File: src/rtl/general_register_write_arbiter_pkg.sv
// Shared types and constants for the general-register write path.
// Register indices follow x86 encoding order; byte enables select lanes
// of a 32-bit register (lane 0 = AL/AX/EAX low byte, lane 1 = AH).
package general_register_pkg;

   localparam int DATA_W = 32;

   localparam logic [2:0] EAX = 3'd0;
   localparam logic [2:0] ECX = 3'd1;
   localparam logic [2:0] EDX = 3'd2;
   localparam logic [2:0] EBX = 3'd3;
   localparam logic [2:0] ESP = 3'd4;
   localparam logic [2:0] EBP = 3'd5;
   localparam logic [2:0] ESI = 3'd6;
   localparam logic [2:0] EDI = 3'd7;

   localparam logic [3:0] BE_LOW8  = 4'b0001;
   localparam logic [3:0] BE_HIGH8 = 4'b0010;
   localparam logic [3:0] BE_16    = 4'b0011;
   localparam logic [3:0] BE_32    = 4'b1111;

   typedef struct packed {
      logic [2:0]        index;
      logic [3:0]        byte_enable;
      logic [DATA_W-1:0] data;
      logic              illegal;
   } gr_write_t;

endpackage

File: src/rtl/general_register_write_arbiter_if.sv
// Bundle between the two writeback requesters, the arbiter and the register file.
// No latency of its own; slave = arbiter view, master = requester/register-file view.
// Backpressure: req_ready per requester, wr_ready from the register file.
interface general_register_write_arbiter_if #(
   parameter int DATA_WIDTH = 32
);
   logic [1:0]                 req_valid;
   logic [1:0]                 req_ready;
   logic [1:0]                 req_lock;
   logic [1:0][2:0]            req_reg;
   logic [1:0]                 req_w_is_present;
   logic [1:0]                 req_w;
   logic [1:0]                 req_bit_width_16;
   logic [1:0]                 req_bit_width_32;
   logic [1:0][DATA_WIDTH-1:0] req_data;
   logic                       wr_valid;
   logic                       wr_ready;
   logic [2:0]                 wr_index;
   logic [3:0]                 wr_byte_enable;
   logic [DATA_WIDTH-1:0]      wr_data;
   logic                       wr_source;
   logic                       width_error;

   modport slave (
      input  req_valid, req_lock, req_reg, req_w_is_present, req_w,
             req_bit_width_16, req_bit_width_32, req_data, wr_ready,
      output req_ready, wr_valid, wr_index, wr_byte_enable, wr_data,
             wr_source, width_error
   );

   modport master (
      output req_valid, req_lock, req_reg, req_w_is_present, req_w,
             req_bit_width_16, req_bit_width_32, req_data, wr_ready,
      input  req_ready, wr_valid, wr_index, wr_byte_enable, wr_data,
             wr_source, width_error
   );
endinterface

File: src/rtl/general_register_write_arbiter_format.sv
// Maps x86 reg field / w bit / operand width onto physical index, lanes, aligned data.
// Purely combinational, zero latency.
// No backpressure; illegal width combinations are flagged, not blocked.
module general_register_write_format
   import general_register_pkg::*;
(
   input  logic [2:0]        reg_i,
   input  logic              w_is_present_i,
   input  logic              w_i,
   input  logic              bit_width_16_i,
   input  logic              bit_width_32_i,
   input  logic [DATA_W-1:0] data_i,
   output gr_write_t         fmt_o
);

   // Byte ops address AL..BL in lane 0 and AH..BH in lane 1 of regs 0-3.
   always_comb begin
      fmt_o = '0;
      fmt_o.index = reg_i;
      if (w_is_present_i && !w_i) begin
         if (!reg_i[2]) begin
            fmt_o.byte_enable = BE_LOW8;
            fmt_o.data        = {24'd0, data_i[7:0]};
         end else begin
            fmt_o.index       = {1'b0, reg_i[1:0]};
            fmt_o.byte_enable = BE_HIGH8;
            fmt_o.data        = {16'd0, data_i[7:0], 8'd0};
         end
      end else if (bit_width_16_i && !bit_width_32_i) begin
         fmt_o.byte_enable = BE_16;
         fmt_o.data        = {16'd0, data_i[15:0]};
      end else if (bit_width_32_i && !bit_width_16_i) begin
         fmt_o.byte_enable = BE_32;
         fmt_o.data        = data_i;
      end else begin
         fmt_o.illegal = 1'b1;
      end
   end

endmodule

File: src/rtl/general_register_write_arbiter.sv
// Round-robin, lockable arbiter sharing the register-file write port between two writebacks.
// Latency: accept in cycle N -> wr_valid in N+1; full throughput of one write per cycle.
// Backpressure: req_ready only when the output register frees; held stable while wr_ready=0.
module general_register_write_arbiter
   import general_register_pkg::*;
#(
   parameter int DATA_WIDTH = 32
) (
   input  logic                             clock,
   input  logic                             reset_n,
   general_register_write_arbiter_if.slave  bus
);

   gr_write_t             fmt_w [2];
   gr_write_t             sel_w;
   logic                  gnt;
   logic                  gnt_any;
   logic                  free;
   logic                  accept;
   logic [1:0]            ready;

   logic                  wr_valid_q, wr_valid_d;
   logic [2:0]            wr_index_q, wr_index_d;
   logic [3:0]            wr_be_q, wr_be_d;
   logic [DATA_WIDTH-1:0] wr_data_q, wr_data_d;
   logic                  wr_source_q, wr_source_d;
   logic                  width_error_q, width_error_d;
   logic                  last_grant_q, last_grant_d;
   logic                  lock_vld_q, lock_vld_d;
   logic                  lock_owner_q, lock_owner_d;

   for (genvar i = 0; i < 2; i++) begin : g_fmt
      general_register_write_format u_fmt (
         .reg_i          (bus.req_reg[i]),
         .w_is_present_i (bus.req_w_is_present[i]),
         .w_i            (bus.req_w[i]),
         .bit_width_16_i (bus.req_bit_width_16[i]),
         .bit_width_32_i (bus.req_bit_width_32[i]),
         .data_i         (bus.req_data[i]),
         .fmt_o          (fmt_w[i])
      );
   end

   // Grant: a held lock pins the owner even while it idles; otherwise round-robin.
   always_comb begin
      gnt     = 1'b0;
      gnt_any = 1'b0;
      if (lock_vld_q) begin
         gnt     = lock_owner_q;
         gnt_any = 1'b1;
      end else begin
         case (bus.req_valid)
            2'b01:   begin gnt = 1'b0;          gnt_any = 1'b1; end
            2'b10:   begin gnt = 1'b1;          gnt_any = 1'b1; end
            2'b11:   begin gnt = ~last_grant_q; gnt_any = 1'b1; end
            default: begin gnt = 1'b0;          gnt_any = 1'b0; end
         endcase
      end
   end

   assign free     = ~wr_valid_q | bus.wr_ready;
   assign ready[0] = free & gnt_any & ~gnt;
   assign ready[1] = free & gnt_any & gnt;
   assign accept   = |(ready & bus.req_valid);
   assign sel_w    = fmt_w[gnt];

   // Next state: drain on handshake, load on legal accept, flag illegal widths.
   always_comb begin
      wr_valid_d    = wr_valid_q;
      wr_index_d    = wr_index_q;
      wr_be_d       = wr_be_q;
      wr_data_d     = wr_data_q;
      wr_source_d   = wr_source_q;
      width_error_d = 1'b0;
      last_grant_d  = last_grant_q;
      lock_vld_d    = lock_vld_q;
      lock_owner_d  = lock_owner_q;
      if (wr_valid_q && bus.wr_ready) begin
         wr_valid_d = 1'b0;
      end
      if (accept) begin
         last_grant_d = gnt;
         lock_vld_d   = bus.req_lock[gnt];
         lock_owner_d = gnt;
         if (sel_w.illegal) begin
            width_error_d = 1'b1;
         end else begin
            wr_valid_d  = 1'b1;
            wr_index_d  = sel_w.index;
            wr_be_d     = sel_w.byte_enable;
            wr_data_d   = sel_w.data;
            wr_source_d = gnt;
         end
      end
   end

   // State registers; reset drops any pending write and any held lock.
   always_ff @(posedge clock or negedge reset_n) begin
      if (!reset_n) begin
         wr_valid_q    <= 1'b0;
         wr_index_q    <= '0;
         wr_be_q       <= '0;
         wr_data_q     <= '0;
         wr_source_q   <= 1'b0;
         width_error_q <= 1'b0;
         last_grant_q  <= 1'b1;
         lock_vld_q    <= 1'b0;
         lock_owner_q  <= 1'b0;
      end else begin
         wr_valid_q    <= wr_valid_d;
         wr_index_q    <= wr_index_d;
         wr_be_q       <= wr_be_d;
         wr_data_q     <= wr_data_d;
         wr_source_q   <= wr_source_d;
         width_error_q <= width_error_d;
         last_grant_q  <= last_grant_d;
         lock_vld_q    <= lock_vld_d;
         lock_owner_q  <= lock_owner_d;
      end
   end

   assign bus.req_ready      = ready;
   assign bus.wr_valid       = wr_valid_q;
   assign bus.wr_index       = wr_index_q;
   assign bus.wr_byte_enable = wr_be_q;
   assign bus.wr_data        = wr_data_q;
   assign bus.wr_source      = wr_source_q;
   assign bus.width_error    = width_error_q;

endmodule

File: src/flat_wrapper.sv
// flat-port wrapper written by rule: the top's interface ports become plain ports
module general_register_write_arbiter_flat import general_register_pkg::*;
#(
   parameter int DATA_WIDTH = 32
)
  (clock, reset_n, bus_req_valid, bus_req_lock, bus_req_reg, bus_req_w_is_present, bus_req_w, bus_req_bit_width_16, bus_req_bit_width_32, bus_req_data, bus_wr_ready, bus_req_ready, bus_wr_valid, bus_wr_index, bus_wr_byte_enable, bus_wr_data, bus_wr_source, bus_width_error);
  general_register_write_arbiter_if #(.DATA_WIDTH(DATA_WIDTH)) bus_i ();
  input  logic clock;
  input  logic reset_n;
  input wire logic [$bits(bus_i.req_valid)-1:0] bus_req_valid;
  input wire logic [$bits(bus_i.req_lock)-1:0] bus_req_lock;
  input wire logic [$bits(bus_i.req_reg)-1:0] bus_req_reg;
  input wire logic [$bits(bus_i.req_w_is_present)-1:0] bus_req_w_is_present;
  input wire logic [$bits(bus_i.req_w)-1:0] bus_req_w;
  input wire logic [$bits(bus_i.req_bit_width_16)-1:0] bus_req_bit_width_16;
  input wire logic [$bits(bus_i.req_bit_width_32)-1:0] bus_req_bit_width_32;
  input wire logic [$bits(bus_i.req_data)-1:0] bus_req_data;
  input wire logic [$bits(bus_i.wr_ready)-1:0] bus_wr_ready;
  output wire logic [$bits(bus_i.req_ready)-1:0] bus_req_ready;
  output wire logic [$bits(bus_i.wr_valid)-1:0] bus_wr_valid;
  output wire logic [$bits(bus_i.wr_index)-1:0] bus_wr_index;
  output wire logic [$bits(bus_i.wr_byte_enable)-1:0] bus_wr_byte_enable;
  output wire logic [$bits(bus_i.wr_data)-1:0] bus_wr_data;
  output wire logic [$bits(bus_i.wr_source)-1:0] bus_wr_source;
  output wire logic [$bits(bus_i.width_error)-1:0] bus_width_error;
  assign bus_i.req_valid = bus_req_valid;
  assign bus_i.req_lock = bus_req_lock;
  assign bus_i.req_reg = bus_req_reg;
  assign bus_i.req_w_is_present = bus_req_w_is_present;
  assign bus_i.req_w = bus_req_w;
  assign bus_i.req_bit_width_16 = bus_req_bit_width_16;
  assign bus_i.req_bit_width_32 = bus_req_bit_width_32;
  assign bus_i.req_data = bus_req_data;
  assign bus_i.wr_ready = bus_wr_ready;
  assign bus_req_ready = bus_i.req_ready;
  assign bus_wr_valid = bus_i.wr_valid;
  assign bus_wr_index = bus_i.wr_index;
  assign bus_wr_byte_enable = bus_i.wr_byte_enable;
  assign bus_wr_data = bus_i.wr_data;
  assign bus_wr_source = bus_i.wr_source;
  assign bus_width_error = bus_i.width_error;
  general_register_write_arbiter #(.DATA_WIDTH(DATA_WIDTH)) u_core (.clock(clock), .reset_n(reset_n), .bus(bus_i));
endmodule
File: config.mk
export PLATFORM = asap7
export DESIGN_NAME = general_register_write_arbiter_flat
export DESIGN_NICKNAME = d
export VERILOG_FILES = /design/src/rtl/general_register_write_arbiter_pkg.sv /design/src/rtl/general_register_write_arbiter_if.sv /design/src/rtl/general_register_write_arbiter_format.sv /design/src/rtl/general_register_write_arbiter.sv /design/src/flat_wrapper.sv
export SDC_FILE = /design/constraint.sdc
export NUM_CORES = 1
export LEC_CHECK = 0
export ABC_AREA = 1
export BUFFER_PORTS_ARGS = -buffer_cell BUFx3_ASAP7_75t_R
export CAP_MARGIN = 20
export CORE_MARGIN = 1
export CORE_UTILIZATION = 44
export CORNER = WC
export CTS_CLUSTER_DIAMETER = 15
export DETAILED_ROUTE_END_ITERATION = 16
export GPL_ROUTABILITY_DRIVEN = 0
export PLACE_DENSITY = 0.71
export SLEW_MARGIN = 20
export SYNTH_ARGS = -nofsm -noshare
export SYNTH_HDL_FRONTEND = slang
export SYNTH_SLANG_ARGS = --single-unit
File: constraint.sdc
# times in ps, capacitances in fF
create_clock -name clock -period 890 [get_ports clock]
set_input_delay 133.5 -clock clock [delete_from_list [all_inputs] [get_ports clock]]
set_output_delay 133.5 -clock clock [all_outputs]
set_load 1 [all_outputs]
==> impl_results.md, run 1 <==
* Rows at 40
* Final clock skew at 5.12 ps
* Sw Pwr at 0.161 mW
* CTS hold repair buffers at 0
* Worst R2R Setup Slack at 257 ps
* Post-Route WL at 1180 µm
* Max rail drop VDD at 2690 µV
* M3 usage at 0.171
* Root Driver: BUFx4
* Fin crit period at 692 ps
* M4 Use GR at 0.0224
* Die height at 13.1 µm
* Final period util at 0.778
* Register share of total power at 0.254
* Design Area, Final at 68.6 µm²
* Pint at 0.177 mW
* WL M3 at 574 µm
* Peak Freq at 1440 MHz
* Boundary Pins at 129
* Initial Util at 0.452
* Final Hold Fails at 0
* DIE WIDTH at 13.1 µm
* Die Area at 170 µm²
* TNS Setup at 0 ps
* CTS tree: done
* Area of placed instances at 67.8 µm²
* Area Overhead vs Synth at 27.7%
* Fillers at 658
* M4 Wirelength at 103 µm
* Yosys top cell area share at 0.310
* Synth Cell Area at 53.7 µm²
* Top cells by count, synth: 108 x NOR2x1, 73 x INVx1, 49 x NAND2x1
* Total gr overflow at 0
* Slew at the pin with the worst max-slew slack at 250 ps
* Clk sinks at 44
* Maxcap violations at 0
* Most used DFF post-synth: DFFASRHQNx1
* WS Path Type: reg -> out
* Vias in the first global route at 3964
* CTS buffer count at 5
* Via count at 4149
* Resized cells post-CTS at 0
* Syn Inst Count at 443
* Max-slew headroom at 0.219
* Share of layout cells above drive strength 1 at 0.248
* Fin. max-slew vios at 0
* Top-count cell post-synth: NOR2x1
* ANT nets after route at 0
* Pleak at 641 nW
* Register area share after synthesis at 0.310
* Switching share of power at 0.474
* Req. time, crit path at 757 ps
* Critical Path AT at 559 ps
* Setup bufs post-CTS at 0
* Worst-path clk slew at 40 ps
* RSZ-0062 raised after global routing: false
* Cell taking the most area after synthesis: DFFASRHQNx1
* Power density over the cells at 4930 nW/µm²
* Core area at 119 µm²
* Post-synthesis async set-or-reset flop share at 1.00
* Setup Viol. Count Final at 0
* DRT M2 WL at 442 µm
* Crit start category: flop
* # DRC at 0
* Wire length of the first global-routing pass at 1860 µm
* DRT iter0 DRCs at 57
* Pin count of the biggest net entering global routing at 45
* GRT Total Usage at 0.0854
* Diodes inserted at 0
* IO buf count at 128
* Outcome: finished, final reports clean
* Synthesized flop and latch total at 44
* WL per Instance at 1.73 µm
* Hold crit path type: in -> async
* Pre-Repair DR Iteration Count at 3
* Most used routing layer: M2
* CTS max path bufs at 2
* Avg Inst Size Synth at 0.121 µm²
* DP HPWL at 948 µm
* YS warnings at 1
* Synth cell types at 18
* Clk Latency, worst-skew pair at 82 ps
* Worst Setup End Kind: output pin
* Area contributors post-synth: DFFASRHQNx1 31%, NOR2x1 18%, NAND3x1 13%, OAI21x1 8.9%, NAND2x1 8.0%
* Clock group share of total power at 0.082
* Comb pwr share at 0.664
* Nets@finish at 688
* Crit Path Max Fanout at 13
* Vias per cell at 6.07
* M2 Track Usage GR at 0.198
* H-tree Lvls at 2
==> flip-flops by register name, summed over array words and instances (netlist names) <==
register	cells
u_core.bus.wr_source	1
u_core.last_grant_q	1
u_core.lock_vld_q	1
u_core.bus.wr_valid	1
u_core.lock_owner_q	1
u_core.bus.width_error	1
u_core.bus.wr_index	3
u_core.bus.wr_data	32
u_core.bus.wr_byte_enable	3
==> power groups by stage <==
| stage | clock [mW] | combinational (mW) | sequential, mW |
|---|---|---|---|
| 6_report | 0.0277 | 0.225 | 0.0859 |
| 3_3_place_gp | 0 | 0.225 | 0.0873 |
| 2_1_floorplan | 0 | 0.172 | 0.0856 |
| 3_5_place_dp | 0 | 0.227 | 0.0875 |
| 4_1_cts | 0.0281 | 0.227 | 0.0861 |
| 5_1_grt | 0.0292 | 0.238 | 0.0870 |
==> routing by layer <==
layer	vias to the layer above	part of all wire
M2	2193	0.37
M5	0	0.052
M3	237	0.49
M7	-	0
M1	1640	-
M4	79	0.087
M6	0	0
==> cell families (layout without fill, tap and decap cells) <==
group | Yosys count | count (layout) | synth area share
simple gates | 225 | 225 | 0.429
flops | 44 | 44 | 0.310
buf+inv | 99 | 217 | 0.0974
other cells | 1 | 44 | 0.000814
compound gates | 70 | 70 | 0.151
xor+xnor | 4 | 4 | 0.0119
==> critical path, cell delays in order (launching register included) <==
cell	delay [ps]
DFFASRHQNx1	138
AND2x2	56
AOI21x1	90
BUFx2	113
NOR2x1	36
BUFx3	35
==> final cells by class <==
type                    instances  area [µm²]  share of cell area
clock inverters                 2       0.175             0.00255
clock buffers                   6       0.685             0.00999
tie cells                      44        1.92              0.0280
multi-input cells             299        31.8               0.463
flip-flops and latches         44        16.7               0.243
well taps                      80        2.33              0.0340
repair buffers                136        11.8               0.173
inverters                      73        3.19              0.0465
==> cells in the final DEF (no fill, tap or decap) <==
cell type	netlist	layout
XNOR2x2	2	2
BUFx3	5	132
NAND2x1	49	49
AND3x1	20	20
DFFASRHQNx1	44	44
AOI21x1	27	27
BUFx8	0	1
OAI21x1	41	41
TIEHIx1	1	44
BUFx4	1	5
INVx3	0	1
XOR2x2	2	2
NOR3x1	2	2
AND2x2	2	2
BUFx2	19	4
AO21x1	2	2
NOR2x1	108	108
INVx5	0	1
INVx1	73	73
NAND3x1	44	44
==> per-stage QoR <==
step           cells  hold WS [ps]   util  power [mW]  setup slack, ps
3_3_place_gp     676          84.4  0.569       0.312              260
6_report         684          72.3  0.577       0.339              198
5_1_grt          684          78.7  0.577       0.355              172
2_1_floorplan    486          81.5      -       0.257              348
3_5_place_dp     676          84.5  0.569       0.315              248
4_1_cts          684          79.1  0.577       0.342              193
==> worst paths after layout <==
kind	cells past startpoint	start	to
setup / recovery	5	u_core.lock_vld_q	bus_req_ready[1]
setup reg to reg	7	u_core.lock_vld_q	u_core.bus.wr_data[11]
min in group clock	1	u_core.lock_owner_q	u_core.lock_owner_q
hold / removal	1	reset_n	u_core.lock_vld_q
hold reg to reg	1	u_core.lock_owner_q	u_core.lock_owner_q
max in group asynchronous	1	reset_n	u_core.last_grant_q
Power figures use the tool's default switching activity.
==> run 2: changes to the inputs <==
Clock period 890 ps to 680 ps, I/O delays scaled along.
==> impl_results.md, run 2 (same netlist as run 1, synthesis figures left out) <==
* Final Hold Fails at 0
* Peak Freq at 1640 MHz
* # DRC at 0
* Resized cells post-CTS at 0
* Switching share of power at 0.474
* CTS tree: done
* Commonest non-fill, non-tap cells in the layout: 129 x BUFx3, 108 x NOR2x1, 73 x INVx1
* Nets@finish at 691
* CP top delay family: buffers and inverters
* RSZ-0062 raised after global routing: false
* Slew at the pin with the worst max-slew slack at 224 ps
* Multi-input gate area at 31.8 µm²
* Reg area at 16.7 µm²
* Critical Path AT at 509 ps
* Max reg flops at 32
* Boundary Pins at 129
* CTS max path bufs at 2
* DRT iter0 DRCs at 48
* Fin. max-slew vios at 0
* Pleak at 646 nW
* DP HPWL at 961 µm
* H-tree Lvls at 2
* Pre-Repair DR Iteration Count at 4
* Via count at 4132
* Crit Path Max Fanout at 18
* Rows at 40
* Sw Pwr at 0.210 mW
* Max-slew headroom at 0.300
* Slowest CP cell: DFFASRHQNx1
* Core area at 119 µm²
* Worst R2R Setup Slack at 101 ps
* Setup bufs post-CTS at 0
* Total gr overflow at 0
* Crit-path cells: AND2x2, AOI21x1, BUFx2, NOR2x1, BUFx3
* Clk Latency, worst-skew pair at 82 ps
* Root Driver: BUFx4
* WS Path Type: reg -> out
* Vias per cell at 6.01
* CTS buffer count at 5
* ANT nets after route at 0
* Final period util at 0.898
* Outcome: finished, final reports clean
* Req. time, crit path at 578 ps
* Clk sinks at 44
* TNS Setup at 0 ps
* Clock group share of total power at 0.080
* Pin count of the biggest net entering global routing at 45
* Setup Viol. Count Final at 0
* Buffers & Inverters on Critical Path at 2
* Maxcap violations at 0
* Wire length of the first global-routing pass at 1890 µm
* Fillers at 683
* Diodes inserted at 0
* Area Overhead vs Synth at 28.2%
* Die Area at 170 µm²
* Pint at 0.233 mW
* Worst-path clk slew at 39 ps
* Final total power at 0.443 mW
* Final clock skew at 6.13 ps
* Vias in the first global route at 4132
* Share of layout cells above drive strength 1 at 0.252
* Crit start category: flop
* Worst Setup End Kind: output pin
* Max stage delay on crit path at 137 ps
* Register share of total power at 0.253
* Most common cell after layout, fill and taps aside: BUFx3
* Initial Util at 0.452
* GRT Total Usage at 0.0871
* Power density over the cells at 6430 nW/µm²
* IO buf count at 128
* Hold crit path type: in -> async
* WL per Instance at 1.74 µm
* DIE WIDTH at 13.1 µm
* Die height at 13.1 µm
* CTS hold repair buffers at 0
* Post-Route WL at 1190 µm
* Comb pwr share at 0.667
* Max rail drop VDD at 2900 µV
* Fin crit period at 611 ps
-- run 2: cell count changes in the layout (fill, tap and decap cells not counted) --
cell    previous run  this run
INVx5              1         0
INVx4              0         1
INVx3              1         0
BUFx5              0         1
BUFx3            132       129
BUFx6f             0         1
BUFx2              4         9
-- run 2: stage by stage --
stage               cells  utilization  instance area, µm²  setup WS (ps)  hold slack [ps]
finish                687        0.579                68.9           69.1             41.1
global route          687        0.579                68.9           47.6             46.1
CTS                   687        0.579                68.9           66.3             49.0
detailed placement    679        0.572                68.0            105             88.4
global placement      679        0.572                68.0            116             86.8
floorplan             486            -                55.6            201             59.2
-- run 2: power groups by stage --
stage | Sequential [mW] | Combinational [mW] | Clock [mW]
finish | 0.112 | 0.296 | 0.0353
global route | 0.114 | 0.314 | 0.0380
CTS | 0.112 | 0.299 | 0.0363
detailed placement | 0.114 | 0.298 | 0
global placement | 0.114 | 0.295 | 0
floorplan | 0.112 | 0.225 | 0
-- run 2: layout make-up --
class,instances,share of cell area
Clock buffer,7,0.0110
Multi-Input combinational cell,299,0.461
Tie cell,44,0.0279
Sequential cell,44,0.242
Clock inverter,1,0.00127
Inverter,73,0.0463
Tap cell,80,0.0339
Timing Repair Buffer,139,0.176
-- run 2: metal layers --
metal	wire [µm]	part of all wire	vias up	track usage
M4	112	0.094	82	0.0240
M1	-	-	1646	-
M6	0	0	0	0
M3	596	0.50	240	0.187
M2	424	0.36	2164	0.188
M7	0	0	-	0
M5	59	0.049	0	0.0246
-- run 2: path summary, 6_finish.rpt --
kind                                     start                     to  cells after the start
setup / recovery             u_core.lock_vld_q       bus_req_ready[1]                      5
hold / removal                         reset_n    u_core.bus.wr_valid                      1
setup reg to reg             u_core.lock_vld_q  u_core.bus.wr_data[6]                      8
hold reg to reg            u_core.lock_owner_q    u_core.lock_owner_q                      1
max in group asynchronous              reset_n    u_core.last_grant_q                      1
min in group clock            bus_req_valid[0]    u_core.last_grant_q                      3
==> run 3: changes to the inputs <==
Settings changed: CORE_UTILIZATION 44 to 53, CTS_BUF_LIST set to BUFx4_ASAP7_75t_R BUFx8_ASAP7_75t_R BUFx16f_ASAP7_75t_R, PLACE_DENSITY 0.71 to 0.82.
==> impl_results.md, run 3 (same netlist as run 1, synthesis figures left out) <==
* DIE WIDTH at 12.1 µm
* Maxcap violations at 0
* Pleak at 644 nW
* Placed Cells at 669
* Die height at 12.1 µm
* Fin crit period at 585 ps
* CTS tree: done
* Final Hold Fails at 0
* Peak Freq at 1710 MHz
* TNS Setup at 0 ps
* Area Overhead vs Synth at 27.4%
* WS Path Type: reg -> out
* Hold crit path type: in -> async
* DRT iter0 DRCs at 62
* IO buf count at 128
* Power density over the cells at 6430 nW/µm²
* Layout Cells excl Fill at 677
* Setup Viol. Count Final at 0
* Resized cells post-CTS at 0
* Crit start category: flop
* Wire length of the first global-routing pass at 1910 µm
* Vias in the first global route at 4157
* DRT M2 WL at 438 µm
* CTS max path bufs at 2
* Vias per cell at 6.25
* Commonest non-fill, non-tap cells in the layout: 129 x BUFx3, 108 x NOR2x1, 73 x INVx1
* CTS buffer count at 5
* Reg2Reg Depth at 9
* Pre-Repair DR Iteration Count at 4
* Outcome: finished, final reports clean
* Slew at the pin with the worst max-slew slack at 222 ps
* Post-Route WL at 1170 µm
* Clk sinks at 44
* Boundary Pins at 129
* Diodes inserted at 0
* Nets@finish at 689
* Req. time, crit path at 578 ps
* Max-slew headroom at 0.306
* M4 Wirelength at 107 µm
* Pin count of the biggest net entering global routing at 45
* Core area at 97.1 µm²
* Max reg flops at 32
* Worst-path clk slew at 41 ps
* WL M3 at 556 µm
* H-tree Lvls at 2
* Clock group share of total power at 0.077
* Pint at 0.228 mW
* Comb pwr share at 0.668
* GRT Total Usage at 0.0984
* DP HPWL at 922 µm
* Rows at 36
* CTS hold repair buffers at 0
* Clk Latency, worst-skew pair at 83 ps
* ANT nets after route at 0
* Final period util at 0.860
* Max rail drop VDD at 4030 µV
* Share of layout cells above drive strength 1 at 0.250
* Root Driver: BUFx4
* Final clock skew at 5.10 ps
* Fillers at 559
* Final Util at 0.705
* Area of placed instances at 67.7 µm²
* Design Area, Final at 68.5 µm²
* RSZ-0062 raised after global routing: false
* Die Area at 146 µm²
* Setup bufs post-CTS at 0
* Crit Path Max Fanout at 12
* WL per Instance at 1.73 µm
* Worst Setup End Kind: output pin
* Sw Pwr at 0.212 mW
* Critical Path AT at 483 ps
* Register share of total power at 0.255
* Most common cell after layout, fill and taps aside: BUFx3
* Switching share of power at 0.482
* Initial Util at 0.553
* Fin. max-slew vios at 0
* Total gr overflow at 0
* # DRC at 0
* Via count at 4228
## run 3: cell types whose count changed in the layout (fill, tap and decap cells not counted), sizes merged
cell  previous run  this run
INV             74        76
BUF            146       142
## run 3: layout make-up
type / count / area [µm²] / share of cell area
inverter: 73 / 3.19 / 0.0466
timing repair buffer: 137 / 12.0 / 0.175
tie: 44 / 1.92 / 0.0281
clock buffer: 5 / 0.510 / 0.00745
clock inverter: 3 / 0.277 / 0.00405
multi-input combinational: 299 / 31.8 / 0.464
sequential: 44 / 16.7 / 0.244
tap: 72 / 2.10 / 0.0307
## run 3: worst paths after layout
path,from,to,slack (ps)
setup / recovery,u_core.lock_vld_q,bus_req_ready[1],95
hold / removal,reset_n,u_core.lock_vld_q,38
setup reg to reg,u_core.lock_vld_q,u_core.bus.wr_data[1],119
hold reg to reg,u_core.lock_owner_q,u_core.lock_owner_q,87
max in group asynchronous,reset_n,u_core.last_grant_q,551
min in group clock,bus_req_valid[1],u_core.lock_owner_q,64
## run 3: metrics by stage
| step | hold WS [ps] | setup slack, ps | total power, mW |
|---|---|---|---|
| 2_1_floorplan | 59.2 | 201 | 0.337 |
| 3_3_place_gp | 86.3 | 132 | 0.406 |
| 3_5_place_dp | 84.7 | 121 | 0.410 |
| 4_1_cts | 46.4 | 92.6 | 0.443 |
| 5_1_grt | 45.1 | 75.4 | 0.460 |
| 6_report | 38.2 | 95.2 | 0.440 |
## run 3: power by group through the flow
stage	clock network, mW	logic [mW]	registers, mW
after detailed placement	0	0.296	0.115
after floorplan	0	0.225	0.112
after CTS	0.0341	0.296	0.113
final	0.0338	0.294	0.112
after global placement	0	0.292	0.114
after global routing	0.0355	0.310	0.114
## run 3: metal layers
layer	track usage	vias to the layer above	share of wire
M1	-	1642	-
M2	0.222	2238	0.37
M3	0.195	269	0.47
M4	0.0293	79	0.091
M5	0.0356	0	0.060
M6	0	0	0
M7	0	-	0
## run 3: critical path, cell delays in order, from the launching register on
cell	delay, ps
DFFASRHQNx1	136
AND2x2	55
AOI21x1	44
BUFx2	95
NOR2x1	34
BUFx3	34
